[src/rtl/ising_core_reg_slv.sv]
// ising_core_reg_slv
// -----------------------------------------------------------------------------
// Register slave that controls one Ising annealing engine through a
// zero-wait-state register bus.
//
// Register window: 8 words starting at BaseAddr.
//   0x00 CTRL        bit0 START (pulse), bit1 SOFT_RST (pulse), bit2 IRQ_EN (RW)
//   0x04 STATUS      bit0 BUSY (RO), bit1 DONE (W1C), bit2 TIMEOUT (W1C)
//   0x08 CFG_CYCLES  RW [CntW-1:0]
//   0x0C TIMEOUT_LIM RW [CntW-1:0], 0 disables the timeout
//   0x10 ENERGY_LO   RO, low word of the sign-extended engine energy
//   0x14 ENERGY_HI   RO, high word of the sign-extended engine energy
//   0x18 RUN_CNT     RO [CntW-1:0], completed runs, wraps
//   0x1C SCRATCH     RW 32
//
// Ports
//   clk_i, rst_ni              clock, asynchronous active-low reset
//   reg_valid_i/reg_write_i    request valid, 1 = write
//   reg_addr_i                 byte address
//   reg_wdata_i/reg_wstrb_i    write data and byte enables
//   reg_ready_o                mirrors reg_valid_i (no wait states)
//   reg_rdata_o/reg_error_o    combinational read data and access error
//   start_o/abort_o            one-cycle engine start / abort pulses
//   cfg_cycles_o               annealing cycle count for the engine
//   done_i/energy_i            engine completion pulse and signed result
//   irq_o                      level interrupt, IRQ_EN & (DONE | TIMEOUT)
// -----------------------------------------------------------------------------
module ising_core_reg_slv #(
  parameter int unsigned          AddrWidth = 48,
  parameter int unsigned          DataWidth = 32,
  parameter int unsigned          EnergyW   = 32,
  parameter int unsigned          CntW      = 16,
  parameter logic [AddrWidth-1:0] BaseAddr  = '0
) (
  input  logic                   clk_i,
  input  logic                   rst_ni,
  input  logic                   reg_valid_i,
  input  logic                   reg_write_i,
  input  logic [AddrWidth-1:0]   reg_addr_i,
  input  logic [DataWidth-1:0]   reg_wdata_i,
  input  logic [DataWidth/8-1:0] reg_wstrb_i,
  output logic                   reg_ready_o,
  output logic [DataWidth-1:0]   reg_rdata_o,
  output logic                   reg_error_o,
  output logic                   start_o,
  output logic                   abort_o,
  output logic [CntW-1:0]        cfg_cycles_o,
  input  logic                   done_i,
  input  logic [EnergyW-1:0]     energy_i,
  output logic                   irq_o
);

  typedef enum logic {
    ST_IDLE = 1'b0,
    ST_RUN  = 1'b1
  } state_e;

  localparam logic [2:0] W_CTRL    = 3'd0;
  localparam logic [2:0] W_STATUS  = 3'd1;
  localparam logic [2:0] W_CFG     = 3'd2;
  localparam logic [2:0] W_LIM     = 3'd3;
  localparam logic [2:0] W_ENE_LO  = 3'd4;
  localparam logic [2:0] W_ENE_HI  = 3'd5;
  localparam logic [2:0] W_RUN_CNT = 3'd6;
  localparam logic [2:0] W_SCRATCH = 3'd7;

  // State
  state_e                 state_reg,       state_next;
  logic                   irq_en_reg,      irq_en_next;
  logic                   done_reg,        done_next;
  logic                   timeout_reg,     timeout_next;
  logic [CntW-1:0]        cfg_cycles_reg,  cfg_cycles_next;
  logic [CntW-1:0]        timeout_lim_reg, timeout_lim_next;
  logic [63:0]            energy_reg,      energy_next;
  logic [CntW-1:0]        run_cnt_reg,     run_cnt_next;
  logic [DataWidth-1:0]   scratch_reg,     scratch_next;
  logic [CntW-1:0]        cyc_cnt_reg,     cyc_cnt_next;
  logic                   start_reg,       start_next;
  logic                   abort_reg,       abort_next;

  // Address decode. Subtracting the base first makes the window check a
  // single unsigned compare; addresses below the base wrap to huge offsets.
  logic [AddrWidth-1:0]   offset;
  logic                   in_window;
  logic                   aligned;
  logic [2:0]             word_idx;
  logic                   ro_write;
  logic                   access_err;
  logic                   wr_ok;
  logic                   ctrl_b0_wr;
  logic                   soft_rst;
  logic [DataWidth-1:0]   wmask;
  logic [63:0]            energy_ext;

  assign offset     = reg_addr_i - BaseAddr;
  assign in_window  = (offset < AddrWidth'(32));
  assign aligned    = (offset[1:0] == 2'b00);
  assign word_idx   = offset[4:2];
  assign ro_write   = reg_write_i &&
                      ((word_idx == W_ENE_LO) || (word_idx == W_ENE_HI) ||
                       (word_idx == W_RUN_CNT));
  assign access_err = !in_window || !aligned || ro_write;
  assign wr_ok      = reg_valid_i && reg_write_i && !access_err;

  // Pulse and W1C bits live in byte 0 and only act when that lane is enabled.
  assign ctrl_b0_wr = wr_ok && (word_idx == W_CTRL) && reg_wstrb_i[0];
  assign soft_rst   = ctrl_b0_wr && reg_wdata_i[1];

  // Per-byte write mask for the RW fields.
  generate
    for (genvar gi = 0; gi < DataWidth / 8; gi++) begin : g_wmask
      assign wmask[gi*8 +: 8] = {8{reg_wstrb_i[gi]}};
    end
  endgenerate

  // Signed energy widened to the 64-bit ENERGY_HI:LO pair.
  assign energy_ext = 64'($signed(energy_i));

  function automatic logic [DataWidth-1:0] merge_bytes(
    input logic [DataWidth-1:0] old_val,
    input logic [DataWidth-1:0] new_val,
    input logic [DataWidth-1:0] mask
  );
    return (old_val & ~mask) | (new_val & mask);
  endfunction

  // Next-state logic. Order matters: bus writes first, engine events second
  // so a flag being set beats a W1C in the same cycle, soft reset last so it
  // overrides everything including a START in the same write.
  always_comb begin
    state_next       = state_reg;
    irq_en_next      = irq_en_reg;
    done_next        = done_reg;
    timeout_next     = timeout_reg;
    cfg_cycles_next  = cfg_cycles_reg;
    timeout_lim_next = timeout_lim_reg;
    energy_next      = energy_reg;
    run_cnt_next     = run_cnt_reg;
    scratch_next     = scratch_reg;
    cyc_cnt_next     = cyc_cnt_reg;
    start_next       = 1'b0;
    abort_next       = 1'b0;

    if (wr_ok) begin
      case (word_idx)
        W_CTRL: begin
          if (reg_wstrb_i[0]) begin
            irq_en_next = reg_wdata_i[2];
            // START while already running is silently ignored.
            if (reg_wdata_i[0] && (state_reg == ST_IDLE)) begin
              state_next   = ST_RUN;
              start_next   = 1'b1;
              cyc_cnt_next = '0;
            end
          end
        end
        W_STATUS: begin
          if (reg_wstrb_i[0]) begin
            if (reg_wdata_i[1]) done_next    = 1'b0;
            if (reg_wdata_i[2]) timeout_next = 1'b0;
          end
        end
        W_CFG: begin
          cfg_cycles_next = CntW'(merge_bytes(DataWidth'(cfg_cycles_reg),
                                              reg_wdata_i, wmask));
        end
        W_LIM: begin
          timeout_lim_next = CntW'(merge_bytes(DataWidth'(timeout_lim_reg),
                                               reg_wdata_i, wmask));
        end
        W_SCRATCH: begin
          scratch_next = merge_bytes(scratch_reg, reg_wdata_i, wmask);
        end
        default: ;
      endcase
    end

    if (state_reg == ST_RUN) begin
      if (done_i) begin
        // Completion takes priority over a coincident timeout.
        state_next   = ST_IDLE;
        energy_next  = energy_ext;
        done_next    = 1'b1;
        run_cnt_next = run_cnt_reg + CntW'(1);
      end else if ((timeout_lim_reg != '0) && (cyc_cnt_reg == timeout_lim_reg)) begin
        state_next   = ST_IDLE;
        timeout_next = 1'b1;
        abort_next   = 1'b1;
      end else if (cyc_cnt_reg != '1) begin
        cyc_cnt_next = cyc_cnt_reg + CntW'(1);
      end
    end

    if (soft_rst) begin
      state_next   = ST_IDLE;
      abort_next   = (state_reg == ST_RUN);
      start_next   = 1'b0;
      done_next    = 1'b0;
      timeout_next = 1'b0;
      energy_next  = '0;
      run_cnt_next = '0;
      cyc_cnt_next = '0;
    end
  end

  always_ff @(posedge clk_i or negedge rst_ni) begin
    if (!rst_ni) begin
      state_reg       <= ST_IDLE;
      irq_en_reg      <= 1'b0;
      done_reg        <= 1'b0;
      timeout_reg     <= 1'b0;
      cfg_cycles_reg  <= '0;
      timeout_lim_reg <= '0;
      energy_reg      <= '0;
      run_cnt_reg     <= '0;
      scratch_reg     <= '0;
      cyc_cnt_reg     <= '0;
      start_reg       <= 1'b0;
      abort_reg       <= 1'b0;
    end else begin
      state_reg       <= state_next;
      irq_en_reg      <= irq_en_next;
      done_reg        <= done_next;
      timeout_reg     <= timeout_next;
      cfg_cycles_reg  <= cfg_cycles_next;
      timeout_lim_reg <= timeout_lim_next;
      energy_reg      <= energy_next;
      run_cnt_reg     <= run_cnt_next;
      scratch_reg     <= scratch_next;
      cyc_cnt_reg     <= cyc_cnt_next;
      start_reg       <= start_next;
      abort_reg       <= abort_next;
    end
  end

  // Read path: combinational, zero when the access is rejected.
  always_comb begin
    reg_rdata_o = '0;
    if (reg_valid_i && !reg_write_i && !access_err) begin
      case (word_idx)
        W_CTRL:    reg_rdata_o = DataWidth'({irq_en_reg, 2'b00});
        W_STATUS:  reg_rdata_o = DataWidth'({timeout_reg, done_reg, (state_reg == ST_RUN)});
        W_CFG:     reg_rdata_o = DataWidth'(cfg_cycles_reg);
        W_LIM:     reg_rdata_o = DataWidth'(timeout_lim_reg);
        W_ENE_LO:  reg_rdata_o = DataWidth'(energy_reg[31:0]);
        W_ENE_HI:  reg_rdata_o = DataWidth'(energy_reg[63:32]);
        W_RUN_CNT: reg_rdata_o = DataWidth'(run_cnt_reg);
        W_SCRATCH: reg_rdata_o = scratch_reg;
        default:   reg_rdata_o = '0;
      endcase
    end
  end

  assign reg_ready_o  = reg_valid_i;
  assign reg_error_o  = reg_valid_i && access_err;
  assign start_o      = start_reg;
  assign abort_o      = abort_reg;
  assign cfg_cycles_o = cfg_cycles_reg;
  assign irq_o        = irq_en_reg && (done_reg || timeout_reg);

endmodule

[config.mk]
export PLATFORM = asap7
export DESIGN_NAME = ising_core_reg_slv
export DESIGN_NICKNAME = d
export VERILOG_FILES = /design/src/rtl/ising_core_reg_slv.sv
export SDC_FILE = /design/constraint.sdc
export NUM_CORES = 1
export LEC_CHECK = 0
export BUFFER_PORTS_ARGS = -buffer_cell BUFx3_ASAP7_75t_R
export CAP_MARGIN = 0
export CORE_MARGIN = 1
export CORE_UTILIZATION = 50
export CORNER = TC
export CTS_CLUSTER_SIZE = 14
export DETAILED_ROUTE_END_ITERATION = 8
export GPL_TIMING_DRIVEN = 1
export PLACE_DENSITY = 0.78
export SYNTH_ARGS = -nofsm -noshare
export SYNTH_HDL_FRONTEND = slang
export SYNTH_SLANG_ARGS = --single-unit
export TNS_END_PERCENT = 5
[constraint.sdc]
# times in ps, capacitances in fF
create_clock -name clk_i -period 620 [get_ports clk_i]
set_input_delay 62 -clock clk_i [delete_from_list [all_inputs] [get_ports clk_i]]
set_output_delay 62 -clock clk_i [all_outputs]
set_load 0.5 [all_outputs]
==> key figures, run 1 <==
Layout
  – Fraction of layout cells with a size suffix above 1: 42.83%
  – Fin util: 62.65%
  – Most common cell after layout, fill and taps aside: BUFx3
  – Post-Layout Cell Count: 1,207
  – Area Overhead vs Synth: 24.33%
  – Post-route cell area: 143.7 µm²
  – Most frequent cells in the layout: 174 x BUFx3, 134 x DFFASRHQNx1, 134 x TIEHIx1, 90 x NAND2x1, 72 x OA21x2
  – ANT cells: 0
  – Fill count: between 1,000 and 1,500
  – Nets: about 1,200

STA
  – Final Hold Fails: 0
  – Worst Max-Slew Pin Slew: ~210 ps
  – Clock Skews: 5.688 ps
  – Final Max Slew Viols: 0
  – Period minus WS final: between 400 and 500 ps
  – Setup tns final: 0 ps
  – Relative slew slack: between 30% and 40%
  – Hold Worst Slack: roughly 3.7 ps
  – RSZ-0062 raised after global routing: no
  – Setup violators final: 0
  – Fin crit share: 78.20%
  – F_max: 2.063 GHz

Logic synthesis
  – Yosys top cell area share: 43.93%
  – Synthesized area per cell: 0.1482 µm²
  – Synth warnings: 1
  – Register area share after synthesis: 43.93%
  – Ys async rst share: 100.0%
  – Yosys cell types: 36
  – Synth Instances: 780
  – Synth Register Bits: 134
  – Leading area contributor after synthesis: DFFASRHQNx1
  – Synthesized area: 115.6 µm²
  – Top FF cell, synth: DFFASRHQNx1
  – Area contributors post-synth: DFFASRHQNx1 44%, NAND2x1 6.8%, OA21x2 6.4%

Clock tree
  – CTS sink cnt: 134
  – CTS max path bufs: 2
  – CTS H-tree lvls: 4
  – Clock Latency Late Sink: 86 ps
  – Total CTS buffers: 17
  – Setup bufs post-CTS: 0
  – Clock slew at reported path FFs: 15 ps
  – Root buf cell: BUFx4
  – CTS tree: built

Routing
  – Via density per instance: ~7.5
  – DRC: 0
  – Post-DRT Antenna Nets: 0
  – WL final: approximately 2900 µm
  – Vias: 9,095
  – Pre-Repair DR Iteration Count: 4
  – Iteration-0 DRC Markers: 264
  – WL/cell: 2.408 µm

Power
  – Peak supply drop: 0.001791 V
  – Cell Int Power: 394.2 µW
  – Switching Share: 27.80%
  – Switch Pwr: 151.8 µW
  – LEAKAGE: about 120 nW
  – Combinational share of power: 11.9%
  – PwrDens: 3799 mW/mm²
  – Clock share of power: 48.5%
  – Seq pwr share: 39.6%

Place
  – Placed instance count: 1,145
  – Post-DP Area: 135.9 µm²
  – Dpl hpwl: roughly 2100 µm
  – GPL Wtd Cong: 0.5915
  – PortBufs: between 150 and 200

Die
  – # IOs: 174
  – CORE AREA: 229.4 µm²
  – DIE HEIGHT: 17.21 µm
  – Initial Util: 50.39%
  – Die Wd: around 17 µm
  – Site Rows: 56
  – Full die area: 296.0 µm²

Setup path
  – Worst R2R Setup Slack: 222 ps
  – CP Max Fanout: 16
  – Worst EP arrival: 423 ps
  – CP Class: in2out
  – Worst Setup Start Kind: input pin
  – WP data required: 558 ps
  – Worst r2r dst: cyc_cnt_reg[6]
  – Worst r2r path cells: 6
  – Worst flop-to-flop path startpoint: cyc_cnt_reg[0]
  – Setup crit end kind: output port

Min path
  – HP Class: in2async

GRT
  – Vias in the first global route: 8,415
  – First-pass GRT wire length: about 4500 µm
  – Tot GR Track Use: 11.86%
  – Largest net degree at the start of global routing: 75
  – GR Overflow Total: 0

Flow run
  – Max cap viols: 0

Run status
  – Status: finished, final reports clean
==> area by class of cell <==
| class | instances | area, µm² | area share (%) |
|---|---|---|---|
| Inverter | 44 | 1.925 | 1.339 |
| Multi-Input combinational cell | 544 | 58.39 | 40.62 |
| Timing Repair Buffer | 208 | 17.88 | 12.44 |
| Clock inverter | 10 | 1.443 | 1.004 |
| Clock buffer | 21 | 4.184 | 2.911 |
| Tap cell | 112 | 3.266 | 2.272 |
| Sequential cell | 134 | 50.80 | 35.34 |
| Tie cell | 134 | 5.861 | 4.077 |
==> metrics by stage <==
| stage | total power [mW] | worst slack [ps] |
|---|---|---|
| 4_1_cts | 0.5463 | 137.5 |
| 3_3_place_gp | 0.2821 | 144.7 |
| 2_1_floorplan | 0.2535 | 221.8 |
| 5_1_grt | 0.5586 | 119.5 |
| 6_report | 0.5461 | 135.2 |
| 3_5_place_dp | 0.2821 | 138.5 |
==> logic make-up (layout without fill, tap and decap cells) <==
group / after synthesis / in the layout / share of synthesized area (%)
flops: 134 / 134 / 43.93
xor+xnor: 20 / 20 / 2.774
compound gates: 249 / 249 / 25.51
simple gates: 275 / 275 / 22.22
other cells: 1 / 134 / 0.03783
buf+inv: 101 / 283 / 5.523
==> worst max-delay path by stage <==
stage / start / endpoint / depth (start not counted)
3_3_place_gp: reg_addr_i[19] / reg_rdata_o[7] / 8
3_5_place_dp: reg_addr_i[19] / reg_rdata_o[6] / 8
4_1_cts: reg_addr_i[19] / reg_rdata_o[6] / 8
2_1_floorplan: reg_addr_i[19] / reg_rdata_o[10] / 9
5_1_grt: reg_addr_i[19] / reg_rdata_o[11] / 8
6_report: reg_addr_i[19] / reg_rdata_o[15] / 8
==> power by group through the flow <==
stage	logic (mW)	clock network [mW]	registers [mW]
detailed placement	0.0608	0	0.221
global placement	0.0607	0	0.221
CTS	0.0642	0.266	0.216
finish	0.0649	0.265	0.216
global route	0.0680	0.274	0.217
floorplan	0.0332	0	0.220
==> layer usage <==
metal	track usage (%)	vias to the layer above	wire length, µm
M2	26.27	4947	940
M5	3.871	0	122
M6	0	0	0
M3	24.27	744	1494
M7	0	-	0
M4	3.766	137	350
M1	-	3267	-
==> worst max-delay path, stage by stage <==
cell	delay, ps
BUFx3	14
OR4x1	37
OR5x1	55
NOR3x1	50
NAND2x1	31
OR3x1	108
AOI21x1	35
BUFx3	25
==> cell usage after synthesis (6+ instances only) <==
library cell,number
AND4x1,12
DFFASRHQNx1,134
NAND2x1,90
OAI22x1,15
AND3x1,29
AO21x1,30
NOR3x1,6
OR2x2,7
OA21x2,72
OR3x1,22
XOR2x2,16
AOI211x1,10
OA22x2,31
OR4x1,21
BUFx2,48
OR5x1,11
BUFx3,8
NOR2x1,38
OAI21x1,6
OA211x2,62
AND2x2,30
AOI21x1,17
INVx1,44
==> what timing repair did <==
item	4_1_cts	5_1_grt
hold endpoints to repair	45	5
resized for setup	0	0
hold buffers	29	2
Power figures use the tool's default switching activity.
==> inputs of run 2 (changes only) <==
--- a/config.mk
+++ b/config.mk
@@ -5,6 +5,7 @@
 export SDC_FILE = /design/constraint.sdc
 export NUM_CORES = 1
 export LEC_CHECK = 0
+export ABC_AREA = 1
 export BUFFER_PORTS_ARGS = -buffer_cell BUFx3_ASAP7_75t_R
 export CAP_MARGIN = 0
 export CORE_MARGIN = 1
@@ -13,7 +14,7 @@
 export CTS_CLUSTER_SIZE = 14
 export DETAILED_ROUTE_END_ITERATION = 8
 export GPL_TIMING_DRIVEN = 1
-export PLACE_DENSITY = 0.78
+export PLACE_DENSITY = 0.81
 export SYNTH_ARGS = -nofsm -noshare
 export SYNTH_HDL_FRONTEND = slang
 export SYNTH_SLANG_ARGS = --single-unit
==> constraint.sdc (replaced) <==
# times in ps, capacitances in fF
create_clock -name clk_i -period 390 [get_ports clk_i]
set_input_delay 39 -clock clk_i [delete_from_list [all_inputs] [get_ports clk_i]]
set_output_delay 39 -clock clk_i [all_outputs]
set_load 0.5 [all_outputs]
==> key figures, run 2 <==
Logic synthesis
  – Synthesized area: 125.0 µm² (+8.1%)
  – Synthesized area per cell: 0.1383 µm² (-6.7%)
  – Yosys top cell area share: 40.63% (-3.3 points)
  – Leading area contributor after synthesis: DFFASRHQNx1
  – Synth Instances: 904 (+16%)
  – Synth Register Bits: 134 (unchanged)
  – Most numerous cell in the Yosys netlist: NAND2x1
  – Synth warnings: 1 (unchanged)
  – Ys async rst share: 100.0% (unchanged)
  – Top cells by count, synth: 168 x NAND2x1, 134 x DFFASRHQNx1, 121 x OAI21x1, 110 x INVx1, 70 x NOR2x1
  – Top FF cell, synth: DFFASRHQNx1
  – Register area share after synthesis: 40.63% (-3.3 points)
  – Area contributors post-synth: DFFASRHQNx1 41%, NAND2x1 12%, OAI21x1 11%
  – Yosys cell types: 38 (+5.6%)

STA
  – Hold Worst Slack: 5.729 ps (+1.980 ps)
  – Worst Max-Slew Pin Slew: 288.6 ps (+74.70 ps)
  – Final Max Slew Viols: 0 (unchanged)
  – RSZ-0062 raised after global routing: no
  – Fin crit share: 96.23%
  – Period minus WS final: 375.3 ps
  – Clock Skews: 6.541 ps (+0.8529 ps)
  – Final Hold Fails: 0 (unchanged)
  – F_max: 2.664 GHz
  – Relative slew slack: 9.817% (-23 points)
  – Setup violators final: 0 (unchanged)
  – Setup tns final: 0 ps (unchanged)

Clock tree
  – Setup bufs post-CTS: 0 (unchanged)
  – Clock Latency Late Sink: 86 ps (about the same)
  – CTS tree: built
  – CTS H-tree lvls: 4 (unchanged)
  – CTS max path bufs: 2 (unchanged)
  – Clock slew at reported path FFs: 15 ps (about the same)
  – Total CTS buffers: 17 (unchanged)
  – Root buf cell: BUFx4
  – CTS sink cnt: 134 (unchanged)

Min path
  – HP Class: in2reg

Routing
  – DRC: 0 (unchanged)
  – M2 WL: 997 µm (+6.1%)
  – WL/cell: 2.091 µm (-13%)
  – DR WL M4: 399 µm (+14%)
  – Pre-Repair DR Iteration Count: 4 (unchanged)
  – WL final: 3072 µm (+5.7%)
  – WL M3: 1555 µm (+4.1%)
  – Via density per instance: 6.839 (-9.2%)
  – Vias: 10,050 (+10%)
  – Post-DRT Antenna Nets: 0 (unchanged)
  – Iteration-0 DRC Markers: 215 (-19%)

Power
  – PwrDens: 5252 mW/mm² (+38%)
  – Peak supply drop: 0.002754 V (+54%)
  – LEAKAGE: 148.7 nW (+20%)

Run status
  – Status: finished, final reports clean

Setup path
  – WP depth: 7 (-1)
  – Worst Setup Start Kind: flip-flop
  – Worst flop-to-flop path startpoint: cyc_cnt_reg[1]
  – CP Max Fanout: 17 (+1)
  – Worst r2r path cells: 9 (+3)
  – Max stage delay on crit path: 65 ps (-42 ps)
  – Worst EP arrival: 336 ps (-87 ps)
  – Setup crit end kind: output port
  – End of the critical path: reg_rdata_o[10]
  – CP Class: reg2out
  – Worst Path Buf+Inv: 4 (+2)
  – WP data required: 351 ps (-207 ps)
  – CP top delay family: buffers and inverters
  – Worst r2r dst: cyc_cnt_reg[0]
  – Critical-path top delay cell: DFFASRHQNx1
  – Crit path from: energy_reg[62]
  – Crit-path cells: INVx1 > AND4x1 > INVx2 > BUFx6f > OA211x2 > NOR2x1 > BUFx3
  – Worst R2R Setup Slack: 37 ps (-184 ps)

Die
  – CORE AREA: 246.9 µm² (+7.6%)
  – Die Wd: 17.81 µm (+3.5%)
  – Site Rows: 58 (+3.6%)
  – DIE HEIGHT: 17.81 µm (+3.5%)
  – Initial Util: 50.63% (+0.24 points)
  – Full die area: 317.3 µm² (+7.2%)
  – # IOs: 174 (unchanged)

Flow run
  – Max cap viols: 0 (unchanged)

Place
  – PortBufs: 173 (unchanged)
  – GPL Wtd Cong: 0.5872 (-0.73%)
  – Dpl hpwl: 2266 µm (+6.1%)

GRT
  – Vias in the first global route: 9,350 (+11%)
  – GR Overflow Total: 0 (unchanged)
  – First-pass GRT wire length: 4837 µm (+8.7%)
  – Tot GR Track Use: 11.82% (-0.045 points)
  – Largest net degree at the start of global routing: 135 (+80%)

Layout
  – ANT cells: 0 (unchanged)
  – Fraction of layout cells with a size suffix above 1: 36.22% (-6.6 points)
  – Nets: 1,461 (+21%)
  – Fill count: 1,169 (-4.2%)
  – Most common cell after layout, fill and taps aside: BUFx3
  – Area Overhead vs Synth: 30.39%
  – Most frequent cells in the layout: 193 x BUFx3, 168 x NAND2x1, 134 x DFFASRHQNx1, 134 x TIEHIx1, 130 x BUFx2
==> run 2: final cells by class <==
cell class	count	area, µm²	area share (%)
Inverter	111	4.899	3.005
Sequential cell	134	50.80	31.16
Clock inverter	10	1.443	0.8854
Clock buffer	22	4.228	2.594
Multi-Input combinational cell	614	65.23	40.01
Tap cell	116	3.383	2.075
Timing Repair Buffer	328	27.18	16.67
Tie cell	134	5.861	3.595
==> run 2: cells by family after synthesis <==
kind of cell / count (synthesis) / synth area share, %
other cells: 1 / 0.03499
simple gates: 340 / 26.10
compound gates: 243 / 22.10
xor+xnor: 31 / 3.977
buf+inv: 155 / 7.160
flops: 134 / 40.63
==> run 2: per-stage QoR <==
stage	instance area (µm²)	utilization (%)	worst slack [ps]	instances	power (mW)
after floorplan	130.8	-	47.06	1037	0.3681
after global placement	147.9	59.88	39.86	1308	0.4173
after detailed placement	147.9	59.88	36.86	1308	0.4175
after CTS	162.9	65.98	11.25	1468	0.8548
after global routing	163.0	66.02	2.928	1469	0.8735
final	163.0	66.02	14.69	1469	0.8562
==> run 2: what timing repair did <==
item,4_1_cts,5_1_grt
resized for setup,2,1
setup endpoints to repair,17,9
hold buffers,128,1
hold endpoints to repair,124,1
==> run 2: report_power, final <==
part / internal, mW / leakage [nW] / total, mW / switching [mW]
registers: 0.314 / 25.5 / 0.314 / 0.0000000000000260
clock network: 0.238 / 7.52 / 0.422 / 0.185
logic: 0.0609 / 116 / 0.119 / 0.0583
total: 0.613 / 149 / 0.856 / 0.243
==> run 2: worst min-delay path by stage <==
stage / start / cells after the start / to / slack, ps
final: reg_wdata_i[1] / 3 / start_o / 6
after global routing: reg_wdata_i[1] / 3 / start_o / 5
after CTS: reg_wdata_i[1] / 3 / start_o / 6
after detailed placement: energy_reg[15] / 1 / energy_reg[15] / 56
after global placement: energy_reg[15] / 1 / energy_reg[15] / 56
after floorplan: rst_ni / 0 / abort_o / 18
==> run 2: tightest hold or removal path, stage by stage <==
cell and delay (ps):
BUFx2 13, BUFx3 30, NOR2x1 19
==> run 2: routing by layer <==
metal / track usage [%] / vias to the layer above / share of wire, %
M7: 0 / - / 0
M4: 2.578 / 124 / 13
M2: 27.21 / 5424 / 32
M5: 3.651 / 0 / 3.9
M1: - / 3679 / -
M3: 24.39 / 819 / 51
M6: 0 / 0 / 0
==> inputs of run 3 (changes only) <==
--- a/config.mk
+++ b/config.mk
@@ -5,9 +5,9 @@
 export SDC_FILE = /design/constraint.sdc
 export NUM_CORES = 1
 export LEC_CHECK = 0
-export ABC_AREA = 1
+export ABC_AREA = 0
 export BUFFER_PORTS_ARGS = -buffer_cell BUFx3_ASAP7_75t_R
-export CAP_MARGIN = 0
+export CAP_MARGIN = 20
 export CORE_MARGIN = 1
 export CORE_UTILIZATION = 50
 export CORNER = TC
==> key figures, run 3 (synthesis results as in run 1) <==
Routing
  – WL/cell: 2.262 µm (+8.2%)
  – M2 WL: 961 µm (-3.6%)
  – WL M3: 1574 µm (+1.2%)
  – Vias: 9,702 (-3.4%)
  – DRC: 0 (unchanged)
  – WL final: 3040 µm (-1.0%)
  – Post-DRT Antenna Nets: 0 (unchanged)
  – Iteration-0 DRC Markers: 288 (+34%)
  – Via density per instance: 7.219 (+5.6%)
  – DR WL M4: 374 µm (-6.3%)
  – Pre-Repair DR Iteration Count: 4 (unchanged)

STA
  – Worst Max-Slew Pin Slew: 168.0 ps (-120.5 ps)
  – Hold Worst Slack: 4.285 ps (-1.445 ps)
  – Final Hold Fails: 0 (unchanged)
  – Setup violators final: 0 (unchanged)
  – RSZ-0062 raised after global routing: no
  – Fin crit share: 94.81% (-1.4 points)
  – Relative slew slack: 47.49% (+38 points)
  – Period minus WS final: 369.8 ps (-5.545 ps)
  – Final Max Slew Viols: 0 (unchanged)
  – Clock Skews: 5.091 ps (-1.450 ps)
  – F_max: 2.704 GHz (+1.5%)
  – Setup tns final: 0 ps (unchanged)

Setup path
  – Crit-path most repeated cell: BUFx3
  – Worst r2r path cells: 6 (-3)
  – CP Max Fanout: 12 (-5)
  – Setup crit end kind: output port
  – WP data required: 351 ps (about the same)
  – Critical-path top delay cell: OR5x1
  – Worst EP arrival: 331 ps (-6 ps)
  – CP top delay family: simple AND/OR/NAND/NOR gates
  – WP depth: 9 (+2)
  – Worst Setup Start Kind: input pin
  – CP Class: in2out
  – Crit-path cells: BUFx3 > OR4x1 > OR5x1 > NOR3x1 > NAND2x1 > OR3x1 > BUFx3 > AOI21x1 > BUFx3
  – Worst Path Buf+Inv: 3 (-1)
  – Max stage delay on crit path: 61 ps (-4 ps)

Layout
  – Most common cell after layout, fill and taps aside: BUFx3
  – Area Overhead vs Synth: 33.14%
  – Fill count: 1,109 (-5.1%)
  – ANT cells: 0 (unchanged)
  – Multi-input gate area: 58.39 µm² (-10%)
  – Register area: 50.80 µm² (unchanged)
  – Post-route cell area: 153.9 µm² (-5.6%)
  – Fraction of layout cells with a size suffix above 1: 49.19% (+13 points)
  – Most frequent cells in the layout: 208 x BUFx3, 134 x DFFASRHQNx1, 134 x TIEHIx1, 133 x BUFx2, 90 x NAND2x1
  – Nets: 1,340 (-8.3%)

Min path
  – Worst hold path depth: 3 (unchanged)
  – HP Class: in2reg

GRT
  – Largest net degree at the start of global routing: 54 (-60%)
  – First-pass GRT wire length: 4673 µm (-3.4%)
  – GR Overflow Total: 0 (unchanged)
  – Tot GR Track Use: 12.27% (+0.45 points)
  – Vias in the first global route: 9,039 (-3.3%)

Clock tree
  – CTS max path bufs: 2 (unchanged)
  – Total CTS buffers: 17 (unchanged)
  – CTS H-tree lvls: 4 (unchanged)
  – CTS tree: built
  – PostCTS Resize Cnt: 0 (-2)
  – CTS sink cnt: 134 (unchanged)
  – Clock Latency Late Sink: 84 ps (-2 ps)
  – Clock slew at reported path FFs: 15 ps (about the same)
  – Root buf cell: BUFx4

Die
  – Full die area: 296.0 µm² (-6.7%)
  – Die Wd: 17.21 µm (-3.4%)
  – Site Rows: 56 (-3.4%)
  – CORE AREA: 229.4 µm² (-7.1%)
  – # IOs: 174 (unchanged)
  – DIE HEIGHT: 17.21 µm (-3.4%)
  – Initial Util: 50.39% (-0.24 points)

Place
  – Post-DP Area: 139.0 µm² (-6.0%)
  – Dpl hpwl: 2223 µm (-1.9%)
  – GPL Wtd Cong: 0.6023 (+2.6%)
  – PortBufs: 173 (unchanged)

Power
  – LEAKAGE: 137.7 nW (-7.4%)
  – PwrDens: 5701 mW/mm² (+8.5%)
  – Peak supply drop: 0.002697 V (-2.1%)

Run status
  – Status: finished, final reports clean

Flow run
  – Max cap viols: 0 (unchanged)
-- run 3: changes by cell type in the layout (fill, tap and decap cells not counted), sizes merged, moves of 10 or more --
cell / previous run / this run
OR3: 6 / 23
OA22: 0 / 31
OR5: 0 / 11
OAI22: 3 / 15
BUF: 350 / 365
NOR2: 80 / 38
NAND2: 180 / 90
AND2: 17 / 30
OAI21: 121 / 6
OA211: 6 / 62
OR4: 12 / 23
AOI211: 0 / 10
INV: 119 / 54
OA21: 41 / 72
-- run 3: stage by stage --
stage	instances	power (mW)	utilization, %	setup slack, ps
2_1_floorplan	913	0.4030	-	23.30
3_3_place_gp	1180	0.4495	60.57	29.04
3_5_place_dp	1180	0.4498	60.57	25.67
4_1_cts	1323	0.8742	66.43	22.51
5_1_grt	1344	0.8978	67.09	11.70
6_report	1344	0.8776	67.09	20.24
-- run 3: cell type report --
| class | instances | area share [%] |
|---|---|---|
| Tie cell | 134 | 3.808 |
| Clock buffer | 21 | 2.614 |
| Clock inverter | 11 | 0.8524 |
| Inverter | 44 | 1.250 |
| Tap cell | 112 | 2.122 |
| Multi-Input combinational cell | 544 | 37.93 |
| Timing Repair Buffer | 344 | 18.42 |
| Sequential cell | 134 | 33.00 |
-- run 3: path summary, 6_finish.rpt --
check                                startpoint                to  slack [ps]
worst min-delay path                energy_i[2]     energy_reg[2]           4
worst min register to register  run_cnt_reg[13]   run_cnt_reg[13]          68
min in group asynchronous                rst_ni    run_cnt_reg[2]           8
worst max register to register   cyc_cnt_reg[1]    cyc_cnt_reg[6]          20
worst max-delay path              reg_addr_i[1]    reg_rdata_o[8]          20
max in group asynchronous                rst_ni  cfg_cycles_o[15]         260
-- run 3: what timing repair did --
item	in CTS	in global routing
setup buffers	0	0
hold buffers	111	21
endpoints found under the hold margin	155	21
-- run 3: power by group --
group          switching, mW  total (mW)  leakage [nW]  internal, mW
clock                  0.183       0.411          7.30         0.228
sequential           0.00828       0.344          25.9         0.336
combinational         0.0549       0.123           105        0.0675
total                  0.247       0.878           138         0.631
-- run 3: layer usage --
metal	share of wire, %	GRT usage, %
M5	4.3	4.102
M3	52	25.60
M7	0	0
M4	12	3.425
M2	32	26.87
M6	0	0
-- run 3: worst reg2reg max path, stage delays in order, from the launching register on --
cell         delay [ps]
DFFASRHQNx1          76
OR4x2                56
OR3x2                45
OR4x2                61
OR2x6                43
OA211x2              55
OA21x2               25
